### config.mk
export PLATFORM = asap7
export DESIGN_NAME = clock_set_ctrl
export DESIGN_NICKNAME = d
export VERILOG_FILES = /design/src/rtl/clock_set_ctrl.sv
export SDC_FILE = /design/constraint.sdc
export NUM_CORES = 1
export LEC_CHECK = 0
export ABC_AREA = 1
export BUFFER_PORTS_ARGS = -buffer_cell BUFx2_ASAP7_75t_R
export CORE_MARGIN = 2
export CORE_UTILIZATION = 60
export CORNER = TC
export DETAILED_ROUTE_END_ITERATION = 10
export GPL_TIMING_DRIVEN = 1
export PLACE_DENSITY = 0.86
export SYNTH_ARGS = -nofsm -noshare
export SYNTH_HDL_FRONTEND = slang
export SYNTH_SLANG_ARGS = --single-unit
export TNS_END_PERCENT = 30
### constraint.sdc
# times in ps, capacitances in fF
create_clock -name clk -period 380 [get_ports clk]
set_input_delay 38 -clock clk [delete_from_list [all_inputs] [get_ports clk]]
set_output_delay 38 -clock clk [all_outputs]
set_load 0.5 [all_outputs]
### src/rtl/clock_set_ctrl.sv
// Time-setting controller for a 12-hour BCD clock: freezes the core, edits a
// shadow copy of hour/minute with auto-repeat increment, then loads it back.
module clock_set_ctrl #(
  parameter int CLK_FREQ    = 100_000_000,
  parameter int TIMEOUT_SEC = 30
) (
  input  logic       clk,
  input  logic       rst_n,
  input  logic       mode_pulse,
  input  logic       inc_btn,
  input  logic [3:0] cur_hour_tens,
  input  logic [3:0] cur_hour_units,
  input  logic [3:0] cur_min_tens,
  input  logic [3:0] cur_min_units,
  input  logic       cur_is_am,
  output logic [3:0] set_hour_tens,
  output logic [3:0] set_hour_units,
  output logic [3:0] set_min_tens,
  output logic [3:0] set_min_units,
  output logic       set_is_am,
  output logic       load,
  output logic       run_en,
  output logic       sel_hour,
  output logic       sel_min,
  output logic       blink
);

  localparam int     HOLD_CYC    = CLK_FREQ / 2;
  localparam int     REPEAT_CYC  = CLK_FREQ / 8;
  localparam int     BLINK_CYC   = CLK_FREQ / 4;
  localparam longint TIMEOUT_CYC = longint'(TIMEOUT_SEC) * longint'(CLK_FREQ);
  localparam int     HOLD_W      = $clog2(HOLD_CYC + 1);
  localparam int     BLINK_W     = $clog2(BLINK_CYC + 1);
  localparam int     TMO_W       = $clog2(TIMEOUT_CYC + 1);

  typedef enum logic [1:0] {RUN, SET_HOUR, SET_MIN, COMMIT} state_t;

  state_t             r_state, w_state_next;
  logic               r_inc_prev, r_inc_evt;
  logic [HOLD_W-1:0]  r_hold_cnt;
  logic [TMO_W-1:0]   r_tmo_cnt;
  logic [BLINK_W-1:0] r_blink_cnt, w_blink_cnt_next;
  logic [3:0]         r_hr_t, r_hr_u, r_mn_t, r_mn_u;
  logic               r_am;
  logic               r_load, r_run_en, r_sel_hour, r_sel_min, r_blink;
  logic               w_load_next, w_run_en_next, w_sel_hour_next, w_sel_min_next, w_blink_next;
  logic               w_in_set, w_next_in_set, w_enter_set, w_inc_apply, w_timeout, w_cap_valid;

  assign w_in_set      = (r_state == SET_HOUR) || (r_state == SET_MIN);
  assign w_next_in_set = (w_state_next == SET_HOUR) || (w_state_next == SET_MIN);
  assign w_enter_set   = w_next_in_set && (w_state_next != r_state);
  assign w_inc_apply   = r_inc_evt && !mode_pulse && w_in_set;
  assign w_timeout     = w_in_set && (r_tmo_cnt == TMO_W'(TIMEOUT_CYC - 1));
  assign w_cap_valid   = ((cur_hour_tens == 4'd0) && (cur_hour_units != 4'd0) && (cur_hour_units <= 4'd9)) ||
                         ((cur_hour_tens == 4'd1) && (cur_hour_units <= 4'd2));

  always_ff @(posedge clk or negedge rst_n) begin
    if (!rst_n) r_state <= RUN;
    else        r_state <= w_state_next;
  end

  always_comb begin
    w_state_next = r_state;
    case (r_state)
      RUN:      if (mode_pulse) w_state_next = SET_HOUR;
      SET_HOUR: if (mode_pulse) w_state_next = SET_MIN; else if (w_timeout) w_state_next = RUN;
      SET_MIN:  if (mode_pulse) w_state_next = COMMIT;  else if (w_timeout) w_state_next = RUN;
      COMMIT:   w_state_next = RUN;
      default:  w_state_next = RUN;
    endcase
  end

  // A press only arms while already in a SET state with no mode pulse, so a
  // button held across any state change stays silent until re-pressed.
  always_ff @(posedge clk or negedge rst_n) begin
    if (!rst_n) begin
      r_inc_prev <= 1'b0;
      r_inc_evt  <= 1'b0;
      r_hold_cnt <= '0;
    end else begin
      r_inc_prev <= inc_btn;
      r_inc_evt  <= 1'b0;
      if (!w_in_set || !inc_btn || mode_pulse) begin
        r_hold_cnt <= '0;
      end else if (!r_inc_prev) begin
        r_hold_cnt <= HOLD_W'(1);
        r_inc_evt  <= 1'b1;
      end else if (r_hold_cnt != '0) begin
        if (r_hold_cnt == HOLD_W'(HOLD_CYC - 1)) begin
          r_inc_evt  <= 1'b1;
          r_hold_cnt <= HOLD_W'(HOLD_CYC - REPEAT_CYC);
        end else begin
          r_hold_cnt <= r_hold_cnt + HOLD_W'(1);
        end
      end
    end
  end

  always_ff @(posedge clk or negedge rst_n) begin
    if (!rst_n)                                   r_tmo_cnt <= '0;
    else if (!w_in_set || mode_pulse || r_inc_evt) r_tmo_cnt <= '0;
    else                                          r_tmo_cnt <= r_tmo_cnt + TMO_W'(1);
  end

  always_ff @(posedge clk or negedge rst_n) begin
    if (!rst_n) begin
      r_hr_t <= 4'd1; r_hr_u <= 4'd2; r_mn_t <= 4'd0; r_mn_u <= 4'd0; r_am <= 1'b1;
    end else if ((r_state == RUN) && mode_pulse) begin
      r_hr_t <= w_cap_valid ? cur_hour_tens  : 4'd1;
      r_hr_u <= w_cap_valid ? cur_hour_units : 4'd2;
      r_mn_t <= cur_min_tens;
      r_mn_u <= cur_min_units;
      r_am   <= cur_is_am;
    end else if (w_inc_apply && (r_state == SET_HOUR)) begin
      if ((r_hr_t == 4'd1) && (r_hr_u == 4'd2)) begin
        r_hr_t <= 4'd0; r_hr_u <= 4'd1;
      end else if ((r_hr_t == 4'd1) && (r_hr_u == 4'd1)) begin
        r_hr_u <= 4'd2; r_am <= ~r_am;
      end else if (r_hr_u == 4'd9) begin
        r_hr_t <= 4'd1; r_hr_u <= 4'd0;
      end else begin
        r_hr_u <= r_hr_u + 4'd1;
      end
    end else if (w_inc_apply && (r_state == SET_MIN)) begin
      if (r_mn_u >= 4'd9) begin
        r_mn_u <= 4'd0;
        r_mn_t <= (r_mn_t >= 4'd5) ? 4'd0 : r_mn_t + 4'd1;
      end else begin
        r_mn_u <= r_mn_u + 4'd1;
      end
    end
  end

  always_comb begin
    w_run_en_next    = (w_state_next == RUN);
    w_load_next      = (w_state_next == COMMIT);
    w_sel_hour_next  = (w_state_next == SET_HOUR);
    w_sel_min_next   = (w_state_next == SET_MIN);
    w_blink_next     = 1'b0;
    w_blink_cnt_next = '0;
    if (w_next_in_set && w_enter_set) begin
      w_blink_next = 1'b1;
    end else if (w_next_in_set) begin
      if (r_blink_cnt == BLINK_W'(BLINK_CYC - 1)) begin
        w_blink_next = ~r_blink;
      end else begin
        w_blink_next     = r_blink;
        w_blink_cnt_next = r_blink_cnt + BLINK_W'(1);
      end
    end
  end

  always_ff @(posedge clk or negedge rst_n) begin
    if (!rst_n) begin
      r_run_en <= 1'b1; r_load <= 1'b0; r_sel_hour <= 1'b0; r_sel_min <= 1'b0;
      r_blink  <= 1'b0; r_blink_cnt <= '0;
    end else begin
      r_run_en <= w_run_en_next; r_load <= w_load_next;
      r_sel_hour <= w_sel_hour_next; r_sel_min <= w_sel_min_next;
      r_blink  <= w_blink_next; r_blink_cnt <= w_blink_cnt_next;
    end
  end

  assign set_hour_tens  = r_hr_t;
  assign set_hour_units = r_hr_u;
  assign set_min_tens   = r_mn_t;
  assign set_min_units  = r_mn_u;
  assign set_is_am      = r_am;
  assign load           = r_load;
  assign run_en         = r_run_en;
  assign sel_hour       = r_sel_hour;
  assign sel_min        = r_sel_min;
  assign blink          = r_blink;

endmodule
# After elaboration in Yosys (flattened, before gate mapping)
# Index checks and enable logic that the tools add are counted.
# Widths: inputs -> output; s select.
[classes]
addsub = 6
n_mul = 0
div_mod_pow = 0
magnitude_cmp = 4
eq_ne = 20
shift = 0
muxes = 45
bitwise_logic = 2
n_reduce_logical = 37
[ops]
columns = ["op", "n"]
rows = [
  ["$mux 26", 4],
  ["$mux 4", 21],
  ["$mux 25", 3],
  ["$add 32x1->32 const B", 1],
  ["$eq 32x32->1 const B", 1],
  ["$mux 32", 1],
  ["$add 26x1->26 const B", 1],
  ["$eq 26x26->1 const B", 1],
  ["$reduce_bool 26->1", 1],
  ["$add 25x1->25 const B", 1],
  ["$eq 25x25->1 const B", 1],
  ["$logic_and 1x1->1", 13],
  ["$add 4x1->4 const B", 3],
  ["$eq 4x1->1 const B", 3],
  ["$mux 1", 11],
  ["$reduce_and 3->1", 3],
  ["$eq 2x2->1 const B", 4],
  ["$mux 2", 4],
  ["$pmux 2 s4", 1],
  ["$reduce_bool 2->1", 4],
  ["$logic_or 1x1->1", 7],
  ["$ne 3x1->1 const B", 2],
  ["$eq 2x1->1 const B", 2],
  ["$eq 4x2->1 const B", 1],
  ["15 further kinds", 20],
]
[word_totals]
register_bits = 109
latchBits = 0
mem_bits_rw = 0
rom_bits = 0
inputBits = 21
n_memories = 0

# Depth between registers and ports, before layout
# Gate-level depths: netlist (run 1).
[logic_depth]
word_depth = 11
depth_mapped = 12
depth_no_buf = 11

# Worst setup path before layout (run 1)
# OpenSTA, ideal clock, no wires.
[synth_timing]
path_kind = "reg-to-reg"
start = "register r_tmo_cnt[0]"
end = "register r_tmo_cnt[22]"
setup_ps = 18.7
arrival_ps = 312.1
required_ps = 361.3
path_slack_ps = 49.2
path_stages_with_launch = 11
period_less_slack_ps = 330.8
path_cell_list = "DFFASRHQNx1 NOR2x2 AND3x1 INVx1 NOR2x1 NAND2x1 NOR2x1 NAND2x1 NOR2x1 NOR2x1 AND2x2"
[synth_between]
elab_chain_cells = 2
[synth_lines]
columns = ["item", "line_no", "rtl"]
rows = [
  ["from (decl)", "41", "logic [TMO_W-1:0] r_tmo_cnt;"],
  ["from (signal assigned)", "102", "else r_tmo_cnt <= r_tmo_cnt + TMO_W'(1);"],
  ["$add 32x1->32", "102", ""],
  ["$mux 32", "101", "else if (!w_in_set || mode_pulse || r_inc_evt) r_tmo_cnt <= '0;"],
]
# No other way between the ends.
# A chain may end at the register's enable or synchronous reset.

# Worst setup path after layout (run 1)
[layout_timing]
start = "register r_tmo_cnt[19]"
end = "register r_blink_cnt[0]"
[layout_between]
elab_chain_cells = 10
elab_cells_between_ends = 14
classes_between = "eq/ne: 4; mux: 6; reduce/logical: 4"
[layout_lines]
columns = ["item", "line_no", "rtl"]
rows = [
  ["$eq 32x32->1 *", "53", "assign w_timeout = w_in_set && (r_tmo_cnt == TMO_W'(TIMEOUT_CYC - 1));"],
  ["$logic_and 1x1->1 *", "53", ""],
  ["$mux 2 *", "66, 67", ""],
  ["$mux 2, on equally long branches", "67, 66", ""],
  ["$pmux 2 s4 *", "64", "case (r_state)"],
  ["via w_state_next[0]", "38", "state_t r_state, w_state_next;"],
  ["$eq 2x2->1 *", "--", ""],
  ["via w_sel_min_next", "46", "logic w_load_next, w_run_en_next, w_sel_hour_next, w_sel_min_next, w_blink_next;"],
  ["$logic_or 1x1->1 *", "50", "assign w_next_in_set = (w_state_next == SET_HOUR) || (w_state_next == SET_MIN);"],
  ["$logic_and 1x1->1", "51", "assign w_enter_set = w_next_in_set && (w_state_next != r_state);"],
  ["$logic_and 1x1->1", "141", "if (w_next_in_set && w_enter_set) begin"],
  ["$mux 25 *", "141", ""],
  ["via w_blink_cnt_next[0]", "42", "logic [BLINK_W-1:0] r_blink_cnt, w_blink_cnt_next;"],
  ["to (signal assigned)", "160", "r_blink <= w_blink_next; r_blink_cnt <= w_blink_cnt_next;"],
  ["to (decl)", "42", ""],
]
# The timed path passes the listed nets; every way through them passes the cells marked *.

==> results of run 1 <==
synth_stat cells (3+ instances only):
library cell  instances  area, um^2
AOI21x1              26       3.033
AO21x1               23       2.012
NAND2x2               5      0.7290
AND3x1               59       5.161
NOR2x2               30       4.374
OA21x2               20       2.041
NOR3x1                3      0.4811
XNOR2x2              10       1.604
INVx1               112       4.899
XOR2x2               16       2.566
NAND3x1               8       1.283
INVx2                 4      0.2333
AND5x1                4      0.4666
BUFx2                 9      0.6561
AND2x2               24       2.100
OR3x1                12       1.050
AND4x1               21       2.143
DFFASRHQNx1         106       40.18
OR4x1                 7      0.7144
AO32x1                4      0.4666
AOI22x1               5      0.7290
OAI21x1              15       1.750
NOR2x1               84       7.348
NAND2x1              93       8.136
placed cells by master (no fill, tap or decap), types with 2 or more instances in the layout:
cell	instances
INVx1	112
DFFASRHQNx1	106
TIEHIx1	106
NAND2x1	93
NOR2x1	84
AND3x1	59
BUFx2	56
NOR2x2	30
AOI21x1	26
AND2x2	24
AO21x1	23
AND4x1	21
OA21x2	20
XOR2x2	16
OAI21x1	15
OR3x1	12
XNOR2x2	10
BUFx3	10
BUFx4	9
NAND3x1	8
OR4x1	7
AOI22x1	5
NAND2x2	5
INVx2	4
AO32x1	4
AND5x1	4
NOR3x1	3
TIELOx1	3
OA211x2	2
AO221x1	2
INVx4	2
repair_timing:
item                      4_1_cts  5_1_grt
hold endpoints to repair       55        1
hold buffers                   14        1
setup buffers                   0        0
metrics by stage:
| stage | hold WS, ps | utilization (%) | cell area, um^2 | power (mW) |
|---|---|---|---|---|
| global placement | 47.16 | 67.93 | 106.2 | 0.6125 |
| floorplan | 11.33 | - | 100.7 | 0.5563 |
| global route | 0.7672 | 69.57 | 108.7 | 0.8099 |
| detailed placement | 47.43 | 67.93 | 106.2 | 0.6166 |
| finish | 1.093 | 69.57 | 108.7 | 0.7768 |
| CTS | 2.667 | 69.53 | 108.7 | 0.7810 |
kinds of logic (layout without fill, tap and decap cells):
family | count (synthesis) | after routing
other cells | 2 | 109
buf+inv | 129 | 197
xor+xnor | 26 | 26
compound gates | 100 | 100
simple gates | 351 | 351
flops | 106 | 106
report_power, final:
part           internal [mW]  switching (mW)
registers              0.259          0.0339
logic                  0.132           0.187
clock network         0.0618           0.103
total                  0.452           0.325
critical path: cells and delay by family (launching register included):
family                 cells  cell delay (ps)
DFF                        1               86
AOI/OAI and AO/OA          2               38
buffers and inverters      2               65
and+or+nand+nor            7              142
layer usage:
layer	vias to the layer above	GRT usage [%]	part of all wire, %
M1	2518	-	-
M2	3530	16.91	38
M3	337	14.65	51
M4	30	1.957	9.2
M5	2	1.327	1.7
M6	0	0	0
M7	-	0	0
worst max path at each step:
stage	endpoint	slack, ps	startpoint
2_1_floorplan	r_tmo_cnt[22]$_DFF_PN0_	49	r_tmo_cnt[0]$_DFF_PN0_
3_3_place_gp	r_tmo_cnt[22]$_DFF_PN0_	46	r_tmo_cnt[0]$_DFF_PN0_
3_5_place_dp	r_blink_cnt[14]$_DFF_PN0_	40	r_blink_cnt[0]$_DFF_PN0_
4_1_cts	r_blink_cnt[0]$_DFF_PN0_	34	r_tmo_cnt[19]$_DFF_PN0_
5_1_grt	r_blink_cnt[0]$_DFF_PN0_	20	r_tmo_cnt[19]$_DFF_PN0_
6_report	r_blink_cnt[0]$_DFF_PN0_	33	r_tmo_cnt[19]$_DFF_PN0_
flip-flops by register name, summed over array words and instances (netlist names):
name            cells
r_tmo_cnt          32
r_hold_cnt         26
r_blink_cnt        25
set_hour_units      4
set_min_tens        4
set_min_units       4
r_state             2
blink               1
load                1
r_inc_evt           1
r_inc_prev          1
run_en              1
sel_hour            1
sel_min             1
set_hour_tens       1
set_is_am           1
cell type report:
class | instances | area [um^2]
multi-input cells | 477 | 49.31
fillers | 835 | 47.55
flip-flops and latches | 106 | 40.18
inverters | 117 | 5.220
repair buffers | 65 | 5.088
tie cells | 109 | 4.768
well taps | 92 | 2.683
clock buffers | 13 | 1.312
clock inverters | 2 | 0.1604
==> metrics.txt, run 1 <==
outcome=finished clean; hpwl dp=approximately 1200 um; core box area=approximately 160 um^2; adder-cell area share of the yosys netlist=0%; ant diodes=0; grt ovf=0; main combinational cell family by area after synthesis=simple AND/OR/NAND/NOR gates; M4 Wirelength=approximately 150 um; Least-Margin Pin Slew=approximately 160 ps; Seq/Total Area, Yosys=41.83%; WL M2=about 620 um; Critical Path RT=roughly 440 ps; Die Span Y=16.65 um; Hold WC Path Type=in2async; Layout Cells excl Fill=between 900 and 1000; Post-Synthesis Cells=714; # placed instances=about 950; Startpoint Class=flip-flop; post-synthesis average cell area=~0.13 um^2; Netlist cell types=35; CP Max Fanout=25; total CTS buffers=9; Crit. End Element=flip-flop; die area=around 280 um^2; Final setup viols=0; starting density of the core=about three fifths; synth warn=1; Final Cycle Share=91.31%; Clock transition at path regs=27 ps; Vias/cell=approximately 6.5; max cap viols=0; htree depth=3; Total Wirelength=between 1500 and 2000 um; PD cells=7144 nW/um^2; PostCTS Resize Cnt=0; simple-gate portion of the synthesized area=~36%; Leak=approximately 70 nW; max-slew violations=0; largest net degree at the start of global routing=60; WP data arrival=approximately 400 ps; Die X=around 17 um; Max VDD drop=roughly 3.0 mV; Worst R2R Path Depth=11; via count=roughly 6400; setup slack after layout=~33 ps; Netlist Area Pre-Place=96.07 um^2; max incr delay on CP=approximately 86 ps; fin nets=just over 900; Reg2Reg Capture Point=r_blink_cnt[0]$_DFF_PN0_; R2R setup slack=33 ps; Main synth FF type=DFFASRHQNx1; GRT Util Overall=7.187%; Final Hold Viols=0; CTS tree=built; Post-route DRC=0; RSZ-0062 raised after global routing=no; Fin Clk Skew=~5.4 ps; FF-to-FF Start=r_tmo_cnt[19]$_DFF_PN0_; ys async rst share=100.0%; DR iter-0 viols=about 160; CTS sink count=106; first-pass GRT wire length=between 2000 and 3000 um; XOR/XNOR Fraction of Synth Area=under 10%; Ports=between 40 and 50; pre-CTS WS=roughly 40 ps; Area growth, synth to finish=13.17%; Slew headroom=just under 50%; share of cells above drive strength 1=a little over a fifth; Root Driver=BUFx4; Routed WL per cell=1.637 um; post-layout min period=347.0 ps; clock buffer depth=2; synthesis-stage register bit count=roughly 110; CP max stage cell=DFFASRHQNx1; Site Rows=46; routed wl M3=between 800 and 900 um; CP Class=reg2reg; First-pass DRT Iterations=3; vias in the first global route=~6000; Routed Antenna Nets=0; RePlAce Congestion=roughly 0.58; worst skew pair latency=about 67 ps; crit-path cells=NAND2x1, NOR2x1, NAND2x2, NOR2x2, NAND2x2, AOI21x1, INVx4, NOR2x2, OAI21x1, BUFx6f, NOR2x1; post-synthesis compound-gate area fraction=11.46%; setup TNS=0 ps; I/O Buffers=39; maximum clock rate=roughly 2.9 GHz
No activity file was read; power rests on OpenSTA's default activity.
==> run 2: changes to the inputs <==
--- a/config.mk
+++ b/config.mk
@@ -8,11 +8,11 @@
 export ABC_AREA = 1
 export BUFFER_PORTS_ARGS = -buffer_cell BUFx2_ASAP7_75t_R
 export CORE_MARGIN = 2
-export CORE_UTILIZATION = 60
+export CORE_UTILIZATION = 58
 export CORNER = TC
 export DETAILED_ROUTE_END_ITERATION = 10
 export GPL_TIMING_DRIVEN = 1
-export PLACE_DENSITY = 0.86
+export PLACE_DENSITY = 0.83
 export SYNTH_ARGS = -nofsm -noshare
 export SYNTH_HDL_FRONTEND = slang
 export SYNTH_SLANG_ARGS = --single-unit
==> run 2 against run 1 <==
Against the previous run:
- register-to-register slack improved by 4 ps
- maximum frequency rose by 1.1%
- global-route usage shrank 0.13 points
- critical path type unchanged
- largest power group unchanged
==> metrics.txt, run 2 (synthesis gave the netlist of run 1 again) <==
first-pass GRT wire length=2704 um (was 2733 um); starting density of the core=59.15% (was 61.48%); grt ovf=0 (unchanged); Ports=43 (unchanged); post-layout min period=343.0 ps (was 347.0 ps); via count=6311 (was 6417); largest net degree at the start of global routing=55 (was 60); Leak=72.51 nW (was 70.93 nW); First-pass DRT Iterations=4 (was 3); clock buffer depth=2 (unchanged); Fin Clk Skew=5.509 ps (was 5.391 ps); Routed WL per cell=1.616 um (was 1.637 um); Die X=16.87 um (was 16.65 um); Slew headroom=38.17% (was 48.67%); highest-count cells in the layout ignoring fill and taps=INVx1, DFFASRHQNx1, TIEHIx1 (unchanged); Vias/cell=6.362 (was 6.541); Site Rows=47 (was 46); Die Span Y=16.87 um (was 16.65 um); RSZ-0062 raised after global routing=no (unchanged); Clock transition at path regs=31 ps (was 27 ps); Largest regs=r_tmo_cnt x32, r_hold_cnt x26, r_blink_cnt x25 (unchanged); max FFs per register=32 (unchanged); Least-Margin Pin Slew=197.8 ps (was 164.3 ps); DR iter-0 viols=143 (was 161); die area=284.6 um^2 (was 277.3 um^2); setup TNS=0 ps (unchanged); Root Driver=BUFx4 (unchanged); Crit. End Element=flip-flop (unchanged); Layout Cells excl Fill=992 (was 981); WP data arrival=392 ps (was 407 ps); Final Cycle Share=90.28% (was 91.31%); CTS tree=built (unchanged); maximum clock rate=2.915 GHz (was 2.882 GHz); RePlAce Congestion=0.5659 (was 0.5757); htree depth=3 (unchanged); outcome=finished clean (unchanged); Final Hold Viols=0 (unchanged); total CTS buffers=9 (unchanged); PD cells=7266 nW/um^2 (was 7144 nW/um^2); max cap viols=0 (unchanged); Post-route DRC=0 (unchanged); Final setup viols=0 (unchanged); I/O Buffers=39 (unchanged); PostCTS Resize Cnt=0 (unchanged); ant diodes=0 (unchanged); vias in the first global route=5851 (was 5960); Area growth, synth to finish=14.21% (was 13.17%); GRT Util Overall=7.058% (was 7.187%); worst skew pair latency=68 ps (was 67 ps); Total Wirelength=1603 um (was 1606 um); Hold WC Path Type=in2async (unchanged); CTS sink count=106 (unchanged); Startpoint Class=flip-flop (unchanged); max-slew violations=0 (unchanged); # placed instances=959 (was 951); CP Class=reg2reg (unchanged); Routed Antenna Nets=0 (unchanged); Biggest register=r_tmo_cnt (unchanged); share of cells above drive strength 1=22.49% (was 21.71%); Max VDD drop=3.611 mV (was 3.043 mV); fin nets=914 (was 906); core box area=162.4 um^2 (was 156.3 um^2); commonest non-fill, non-tap cell in the layout=INVx1 (unchanged); Critical Path RT=429 ps (was 440 ps); CP Max Fanout=6 (was 25); hpwl dp=1253 um (was 1237 um)
## run 2: changes by cell type in the layout (fill, tap and decap cells not counted)
cell,change
BUFx6f,+1
INVx6,+1
BUFx10,+1
BUFx3,+6
INVx4,-1
INVx5,+2
BUFx8,-1
## run 2: worst max-delay path, cell delays in order, from the launching register on
cell         delay (ps)
DFFASRHQNx1          76
NOR2x1               23
NAND2x1              23
NOR2x1               28
NAND3x1              39
NOR2x1               45
NAND2x1              33
XNOR2x2              44
NOR2x2               11
## run 2: stage by stage
stage	hold WS, ps	setup slack [ps]	total power [mW]	area, um^2	utilization (%)
after floorplan	11.33	49.20	0.5563	100.7	-
after global placement	46.69	48.10	0.6146	106.7	65.69
after detailed placement	47.25	40.94	0.6178	106.7	65.69
after CTS	1.286	37.46	0.8024	109.5	67.42
after global routing	0.3696	20.46	0.8311	109.7	67.56
final	4.359	36.95	0.7972	109.7	67.56
## run 2: area by class of cell
type	instances	area, um^2
clock inverters	4	0.3937
tie cells	109	4.768
multi-input cells	477	49.31
repair buffers	73	5.701
clock buffers	12	1.400
well taps	94	2.741
inverters	117	5.220
flip-flops and latches	106	40.18
fillers	840	52.69
## run 2: path summary, 6_finish.rpt
path                                                to                     start  slack [ps]  depth (start not counted)
setup / recovery             r_blink_cnt[12]$_DFF_PN0_  r_blink_cnt[0]$_DFF_PN0_          37                          8
hold / removal               r_blink_cnt[20]$_DFF_PN0_                     rst_n           4                          2
setup reg to reg             r_blink_cnt[12]$_DFF_PN0_  r_blink_cnt[0]$_DFF_PN0_          37                          8
hold reg to reg                r_tmo_cnt[29]$_DFF_PN0_   r_tmo_cnt[29]$_DFF_PN0_          65                          1
max in group asynchronous      r_tmo_cnt[15]$_DFF_PN0_                     rst_n         270                          3
min in group clk           set_min_tens[2]$_DFFE_PN0P_           cur_min_tens[2]           5                          3
## run 2: timing repair
item	CTS	global route
endpoints found under the hold margin	33	3
setup buffers	0	0
hold buffers	14	3
## run 2: metal layers
layer  up-vias  wire [um]  GRT usage [%]
M1        2535          -              -
M2        3414        627          16.44
M3         330        800          14.43
M4          32        136          1.756
M5           0         39          1.655
M6           0          0              0
M7           -          0              0
## run 2: report_power, final
part | internal (mW) | total [mW] | switching, mW
clock network | 0.0738 | 0.185 | 0.111
logic | 0.133 | 0.321 | 0.188
registers | 0.258 | 0.291 | 0.0331
